--- src/rtl/membus_pkg.sv ---
// Shared PDP-6 memory bus definitions: initiator state encoding, address field
// positions and the Avalon/PDP word bit-order helpers used by initiators and responders.
package membus_pkg;

  typedef enum logic [2:0] {
    IDLE,
    REQ,
    RDWAIT,
    WRDATA,
    DONE
  } bus_state_e;

  localparam int WORD_W = 36;
  localparam int ADDR_W = 18;
  localparam int CNT_W  = 16;

  // Avalon address bit n carries PDP address bit 35-n, so PDP fields map to these slices.
  localparam int MA_HI  = 14;
  localparam int MA_LO  = 0;
  localparam int SEL_HI = 17;
  localparam int SEL_LO = 14;
  localparam int FMC_HI = 17;
  localparam int FMC_LO = 4;

  function automatic logic [0:WORD_W-1] avalon_to_pdp(input logic [WORD_W-1:0] w);
    logic [0:WORD_W-1] r;
    for (int i = 0; i < WORD_W; i++) begin
      r[i] = w[WORD_W-1-i];
    end
    return r;
  endfunction

  function automatic logic [WORD_W-1:0] pdp_to_avalon(input logic [0:WORD_W-1] p);
    logic [WORD_W-1:0] r;
    for (int i = 0; i < WORD_W; i++) begin
      r[WORD_W-1-i] = p[i];
    end
    return r;
  endfunction

endpackage

--- src/rtl/membus_master_if.sv ---
// One PDP-6 membus port, seen from the initiator (master) or a responder (slave).
interface membus_master_if;

  logic          rq_cyc;
  logic          rd_rq;
  logic          wr_rq;
  logic [21:35]  ma;
  logic [18:21]  sel;
  logic          fmc_select;
  logic [0:35]   mb_out;
  logic          wr_rs;
  logic          addr_ack;
  logic          rd_rs;
  logic [0:35]   mb_in;

  modport master (
    output rq_cyc, rd_rq, wr_rq, ma, sel, fmc_select, mb_out, wr_rs,
    input  addr_ack, rd_rs, mb_in
  );

  modport slave (
    input  rq_cyc, rd_rq, wr_rq, ma, sel, fmc_select, mb_out, wr_rs,
    output addr_ack, rd_rs, mb_in
  );

endinterface

--- src/rtl/membus_timeout.sv ---
// Saturating phase counter: cleared by load, advanced by enable, flags when it
// has reached the per-phase limit.
module membus_timeout #(
  parameter int WIDTH = 16
) (
  input  logic             clk,
  input  logic             reset,
  input  logic             load,
  input  logic             enable,
  input  logic [WIDTH-1:0] limit,
  output logic             expired
);

  logic [WIDTH-1:0] count;

  always_ff @(posedge clk or posedge reset) begin
    if (reset) begin
      count <= '0;
    end else if (load) begin
      count <= '0;
    end else if (enable && (count != '1)) begin
      count <= count + 1'b1;
    end
  end

  assign expired = (count >= limit);

endmodule

--- src/rtl/membus_master.sv ---
// Avalon-MM slave to PDP-6 membus initiator: runs one read or write bus cycle per
// request and flags non-existent memory when the responder never answers.
module membus_master
  import membus_pkg::*;
#(
  parameter int ACK_TIMEOUT = 1000,
  parameter int RS_TIMEOUT  = 1000,
  parameter int WR_SETUP    = 4
) (
  input  logic                clk,
  input  logic                reset,
  input  logic [ADDR_W-1:0]   s_address,
  input  logic                s_read,
  input  logic                s_write,
  input  logic [WORD_W-1:0]   s_writedata,
  output logic [WORD_W-1:0]   s_readdata,
  output logic                s_waitrequest,
  input  logic                fmc_en,
  output logic                nxm,
  input  logic                nxm_clr,
  membus_master_if.master     bus
);

  bus_state_e state, state_next;

  logic [ADDR_W-1:0] addr_q;
  logic [WORD_W-1:0] data_q;
  logic [WORD_W-1:0] rd_buf;
  logic [WORD_W-1:0] readdata_q;
  logic              read_q;
  logic              fmc_q;
  logic              nxm_q;

  logic              request;
  logic              nxm_set;
  logic              phase_load;
  logic              phase_enable;
  logic              phase_expired;
  logic [CNT_W-1:0]  phase_limit;

  assign request = s_read | s_write;

  always_ff @(posedge clk or posedge reset) begin
    if (reset) begin
      state <= IDLE;
    end else begin
      state <= state_next;
    end
  end

  // Acknowledge beats the timeout when both land in the same cycle.
  always_comb begin
    state_next = state;
    case (state)
      IDLE: begin
        if (request) state_next = REQ;
      end
      REQ: begin
        if (bus.addr_ack)       state_next = read_q ? RDWAIT : WRDATA;
        else if (phase_expired) state_next = DONE;
      end
      RDWAIT: begin
        if (bus.rd_rs || phase_expired) state_next = DONE;
      end
      WRDATA: begin
        if (phase_expired) state_next = DONE;
      end
      DONE: begin
        state_next = IDLE;
      end
      default: begin
        state_next = IDLE;
      end
    endcase
  end

  always_comb begin
    bus.rq_cyc     = 1'b0;
    bus.rd_rq      = 1'b0;
    bus.wr_rq      = 1'b0;
    bus.ma         = '0;
    bus.sel        = '0;
    bus.fmc_select = 1'b0;
    bus.mb_out     = '0;
    bus.wr_rs      = 1'b0;
    s_waitrequest  = 1'b1;
    case (state)
      IDLE: begin
        s_waitrequest = request;
      end
      REQ: begin
        bus.rq_cyc     = 1'b1;
        bus.rd_rq      = read_q;
        bus.wr_rq      = ~read_q;
        bus.ma         = addr_q[MA_HI:MA_LO];
        bus.sel        = addr_q[SEL_HI:SEL_LO];
        bus.fmc_select = fmc_q;
      end
      WRDATA: begin
        bus.mb_out = avalon_to_pdp(data_q);
        bus.wr_rs  = phase_expired;
      end
      DONE: begin
        s_waitrequest = 1'b0;
      end
      default: begin
        s_waitrequest = 1'b1;
      end
    endcase
  end

  // One counter serves every phase; it restarts on each state change.
  always_comb begin
    phase_limit = '1;
    case (state)
      REQ:     phase_limit = CNT_W'(ACK_TIMEOUT);
      RDWAIT:  phase_limit = CNT_W'(RS_TIMEOUT);
      WRDATA:  phase_limit = CNT_W'(WR_SETUP);
      default: phase_limit = '1;
    endcase
  end

  assign phase_load   = (state_next != state);
  assign phase_enable = (state == REQ) || (state == RDWAIT) || (state == WRDATA);

  membus_timeout #(
    .WIDTH (CNT_W)
  ) u_timeout (
    .clk     (clk),
    .reset   (reset),
    .load    (phase_load),
    .enable  (phase_enable),
    .limit   (phase_limit),
    .expired (phase_expired)
  );

  // Responders strobe read data ahead of rd_rs, so the buffer accumulates every cycle.
  always_ff @(posedge clk or posedge reset) begin
    if (reset) begin
      addr_q     <= '0;
      data_q     <= '0;
      read_q     <= 1'b0;
      fmc_q      <= 1'b0;
      rd_buf     <= '0;
      readdata_q <= '0;
    end else begin
      case (state)
        IDLE: begin
          if (request) begin
            addr_q <= s_address;
            data_q <= s_writedata;
            read_q <= s_read;
            fmc_q  <= fmc_en && (s_address[FMC_HI:FMC_LO] == '0);
          end
        end
        REQ: begin
          if (bus.addr_ack) begin
            rd_buf <= '0;
          end else if (phase_expired && read_q) begin
            readdata_q <= '0;
          end
        end
        RDWAIT: begin
          if (bus.rd_rs) begin
            readdata_q <= rd_buf | pdp_to_avalon(bus.mb_in);
          end else if (phase_expired) begin
            readdata_q <= rd_buf;
          end else begin
            rd_buf <= rd_buf | pdp_to_avalon(bus.mb_in);
          end
        end
        default: begin
          rd_buf <= rd_buf;
        end
      endcase
    end
  end

  assign nxm_set = phase_expired &&
                   (((state == REQ) && !bus.addr_ack) || ((state == RDWAIT) && !bus.rd_rs));

  always_ff @(posedge clk or posedge reset) begin
    if (reset) begin
      nxm_q <= 1'b0;
    end else if (nxm_clr) begin
      nxm_q <= 1'b0;
    end else if (nxm_set) begin
      nxm_q <= 1'b1;
    end
  end

  assign s_readdata = readdata_q;
  assign nxm        = nxm_q;

endmodule
--- src/flat_wrapper.sv ---
// flat-port wrapper written by rule: the top's interface ports become plain ports
module membus_master_flat import membus_pkg::*;
#(
  parameter int ACK_TIMEOUT = 1000,
  parameter int RS_TIMEOUT  = 1000,
  parameter int WR_SETUP    = 4
)
  (clk, reset, s_address, s_read, s_write, s_writedata, s_readdata, s_waitrequest, fmc_en, nxm, nxm_clr, bus_rq_cyc, bus_rd_rq, bus_wr_rq, bus_ma, bus_sel, bus_fmc_select, bus_mb_out, bus_wr_rs, bus_addr_ack, bus_rd_rs, bus_mb_in);
  membus_master_if bus_i ();
  input  logic clk;
  input  logic reset;
  input  logic [ADDR_W-1:0] s_address;
  input  logic s_read;
  input  logic s_write;
  input  logic [WORD_W-1:0] s_writedata;
  output logic [WORD_W-1:0] s_readdata;
  output logic s_waitrequest;
  input  logic fmc_en;
  output logic nxm;
  input  logic nxm_clr;
  output wire logic [$bits(bus_i.rq_cyc)-1:0] bus_rq_cyc;
  output wire logic [$bits(bus_i.rd_rq)-1:0] bus_rd_rq;
  output wire logic [$bits(bus_i.wr_rq)-1:0] bus_wr_rq;
  output wire logic [$bits(bus_i.ma)-1:0] bus_ma;
  output wire logic [$bits(bus_i.sel)-1:0] bus_sel;
  output wire logic [$bits(bus_i.fmc_select)-1:0] bus_fmc_select;
  output wire logic [$bits(bus_i.mb_out)-1:0] bus_mb_out;
  output wire logic [$bits(bus_i.wr_rs)-1:0] bus_wr_rs;
  input wire logic [$bits(bus_i.addr_ack)-1:0] bus_addr_ack;
  input wire logic [$bits(bus_i.rd_rs)-1:0] bus_rd_rs;
  input wire logic [$bits(bus_i.mb_in)-1:0] bus_mb_in;
  assign bus_rq_cyc = bus_i.rq_cyc;
  assign bus_rd_rq = bus_i.rd_rq;
  assign bus_wr_rq = bus_i.wr_rq;
  assign bus_ma = bus_i.ma;
  assign bus_sel = bus_i.sel;
  assign bus_fmc_select = bus_i.fmc_select;
  assign bus_mb_out = bus_i.mb_out;
  assign bus_wr_rs = bus_i.wr_rs;
  assign bus_i.addr_ack = bus_addr_ack;
  assign bus_i.rd_rs = bus_rd_rs;
  assign bus_i.mb_in = bus_mb_in;
  membus_master #(.ACK_TIMEOUT(ACK_TIMEOUT), .RS_TIMEOUT(RS_TIMEOUT), .WR_SETUP(WR_SETUP)) u_core (.clk(clk), .reset(reset), .s_address(s_address), .s_read(s_read), .s_write(s_write), .s_writedata(s_writedata), .s_readdata(s_readdata), .s_waitrequest(s_waitrequest), .fmc_en(fmc_en), .nxm(nxm), .nxm_clr(nxm_clr), .bus(bus_i));
endmodule
--- config.mk ---
export PLATFORM = asap7
export DESIGN_NAME = membus_master_flat
export DESIGN_NICKNAME = d
export VERILOG_FILES = /design/src/rtl/membus_pkg.sv /design/src/rtl/membus_master_if.sv /design/src/rtl/membus_timeout.sv /design/src/rtl/membus_master.sv /design/src/flat_wrapper.sv
export SDC_FILE = /design/constraint.sdc
export NUM_CORES = 1
export LEC_CHECK = 0
export BUFFER_PORTS_ARGS = -buffer_cell BUFx3_ASAP7_75t_R
export CAP_MARGIN = 20
export CORE_UTILIZATION = 40
export CORNER = WC
export DETAILED_ROUTE_END_ITERATION = 7
export HOLD_SLACK_MARGIN = 8.0
export PLACE_DENSITY = 0.59
export SLEW_MARGIN = 20
export SYNTH_ARGS = -nofsm -noshare
export SYNTH_HDL_FRONTEND = slang
export SYNTH_SLANG_ARGS = --single-unit
--- constraint.sdc ---
# times in ps, capacitances in fF
create_clock -name clk -period 990 [get_ports clk]
set_clock_uncertainty 5 [all_clocks]
set_input_delay 0 -clock clk [delete_from_list [all_inputs] [get_ports clk]]
set_output_delay 0 -clock clk [all_outputs]
set_load 2 [all_outputs]
==> flow_summary.yaml <==
placement:
  dp.final_hpwl_um: 1582
  pre_cts_slack_ps: 307.9
  portBuffers: 195
  gp_congestion: 0.5468
sta:
  rsz0062_at_grt: "no"
  relSlewSlack_pct: 22.28
  fmax_ghz: 1.387
  drv_slew: 0
  worst-slew-pin-transition_ps: 248.7
  fin_tns_setup_ps: 0
  setup_violations: 0
  min_period_ps: 721.0
  period_share_pct: 72.83
  hold_viol: 0
  setup_ws_ps: 269.0
synth:
  synth_cell_types: 32
  yosysSeqAreaShare_pct: 51.39
  synthArstFlopShare_pct: 100.0
  synth_cells: 738
  ys.flop_type: "DFFASRHQNx1"
  synth_warnings: 1
  synth.cell_area_um2: 109.2
  ys_ff_latch: 148
  avgSynthCellArea_um2: 0.1479
grt:
  grt.total_usage_pct: 8.689
  grt_overflow_total: 0
  grt_start_max_net_pins: 84
  first_global_vias: 8078
  grt_first_pass_wirelength_um: 3954
layout:
  diodes: 0
  final_common_cell: "BUFx2"
  fin_nets: 1686
  drive_gt1_share_pct: 53.40
  syn_to_final_growth_pct: 62.69
  final_util_pct: 66.57
  final_cell_mix: "BUFx2, BUFx3, DFFASRHQNx1, TIEHIx1, NOR2x1"
  fill_cells: 1370
route:
  drtPass1Iterations: 4
  vias_per_cell: 5.881
  routedWlPerCell_um: 1.683
  drt_iter0_markers: 128
  vias: 10122
  drt-total-wl_um: 2897
  ant_nets: 0
  drc: 0
critical_path:
  cp.required_ps: 1099
  crit_path_start_kind: "flop"
  crit_fanout: 72
  rr_worst_depth: 10
  r2r_setup_slack_ps: 269
  endpoint_kind: "flop"
  path_class: "reg -> reg"
  cp.arrival_ps: 830
clocking:
  htreeDepth: 4
  cts_tree: "done"
  cts_made_buffers: 17
  root_buffer: "BUFx4"
  clock_path_buffers: 2
  insertion_delay_ps: 125
  clk_pin_slew_ps: 25
  cts_resized: 0
  cts_num_sinks: 148
die:
  core_um2: 266.8
  die_height_um: 18.52
  die_x_um: 18.52
  die_area_um2: 343.0
  rows: 60
  ios: 196
  initial_core_util_pct: 40.92
run_status:
  outcome: "finished, final reports clean"
worst_hold_path:
  hold_class: "in -> reg"
  min_path_cells: 6
run:
  cap_viol_max_count: 0
pwr:
  p_per_area_mw_per_mm2: 4806
  leakagePower_uw: 1.927
  irDropWorstVdd_uv: 3068
[metal layers]
metal / GRT usage (%) / wire length [um]
M2: 20.44 / 1056
M3: 15.86 / 1425
M4: 4.467 / 335
M5: 2.406 / 79
M6: 0 / 0
M7: 0 / 0
[sequential cells by signal, summed over array words and instances, names as in the netlist]
register / flops
u_core.addr_q: 18
u_core.rd_buf: 36
u_core.data_q: 36
u_core.s_readdata: 36
u_core.u_timeout.count: 16
u_core.state: 3
u_core.read_q: 1
u_core.nxm: 1
u_core.fmc_q: 1
[path summary, 6_finish.rpt]
kind | from | to
min | bus_rd_rs | u_core.u_timeout.count[8]
max | u_core.state[2] | u_core.rd_buf[22]
max in group asynchronous | reset | u_core.s_readdata[33]
min in group asynchronous | reset | u_core.data_q[27]
max reg2reg | u_core.state[2] | u_core.rd_buf[22]
min reg2reg | u_core.s_readdata[34] | u_core.s_readdata[34]
[final cells by class]
cell class	count	area [um^2]	area share, %
Sequential cell	148	56.10	31.59
Inverter	91	4.024	2.266
Clock buffer	19	3.616	2.036
Multi-Input combinational cell	449	45.20	25.45
Tie cell	148	6.474	3.645
Clock inverter	13	1.458	0.8209
Timing Repair Buffer	733	57.24	32.23
Tap cell	120	3.499	1.970
[per-stage QoR]
| stage | total power [uW] | cell area [um^2] | hold slack (ps) | cells |
|---|---|---|---|---|
| 4_1_cts | 809.7 | 155.9 | -100.7 | 1433 |
| 2_1_floorplan | 534.5 | 115.6 | -16.06 | 885 |
| 6_report | 853.7 | 177.6 | 22.56 | 1721 |
| 5_1_grt | 886.4 | 177.6 | 19.89 | 1721 |
| 3_5_place_dp | 619.7 | 133.2 | 7.557 | 1160 |
| 3_3_place_gp | 619.1 | 133.2 | 7.096 | 1160 |
[cells by family after synthesis]
| family | synth area share [%] |
|---|---|
| XOR/XNOR | 1.028 |
| buffers and inverters | 7.185 |
| other | 0.04006 |
| flip-flops | 51.39 |
| AO/OA/AOI/OAI | 20.05 |
| AND/OR/NAND/NOR | 20.31 |
[repair_timing]
| action | 4_1_cts | 5_1_grt |
|---|---|---|
| hold buffers | 241 | 282 |
| setup buffers | 0 | 0 |
| hold endpoints to repair | 198 | 199 |
[Yosys cell counts, types with 2 or more instances]
cell | count | area share, %
DFFASRHQNx1 | 148 | 51
INVx1 | 91 | 3.6
AND3x1 | 10 | 0.80
OAI22x1 | 2 | 0.27
BUFx2 | 45 | 3.0
OA211x2 | 2 | 0.21
XOR2x2 | 5 | 0.73
OR5x1 | 4 | 0.43
OR2x2 | 5 | 0.40
AND2x2 | 13 | 1.0
OA21x2 | 57 | 5.3
NAND2x1 | 65 | 5.2
OAI21x1 | 40 | 4.3
BUFx6f | 4 | 0.53
AO21x1 | 8 | 0.64
OR4x1 | 8 | 0.75
XNOR2x2 | 2 | 0.29
AND4x1 | 4 | 0.37
NOR2x1 | 92 | 7.4
OR3x1 | 46 | 3.7
AOI21x1 | 76 | 8.1
[critical path, cell delays in order (launching register included)]
cell	delay [ps]
DFFASRHQNx1	140
INVx1	60
OR3x1	75
AO22x1	48
AO221x2	70
AO21x2	49
BUFx5	75
AOI21x1	43
BUFx2	41
NOR2x1	14
BUFx2	41
[power by group]
part	switching (uW)	leakage [uW]	internal, uW
Sequential	44.6	0.352	224
Combinational	219	1.48	240
Clock	59.8	0.0945	65.2
(Power assumes the default switching activity.)
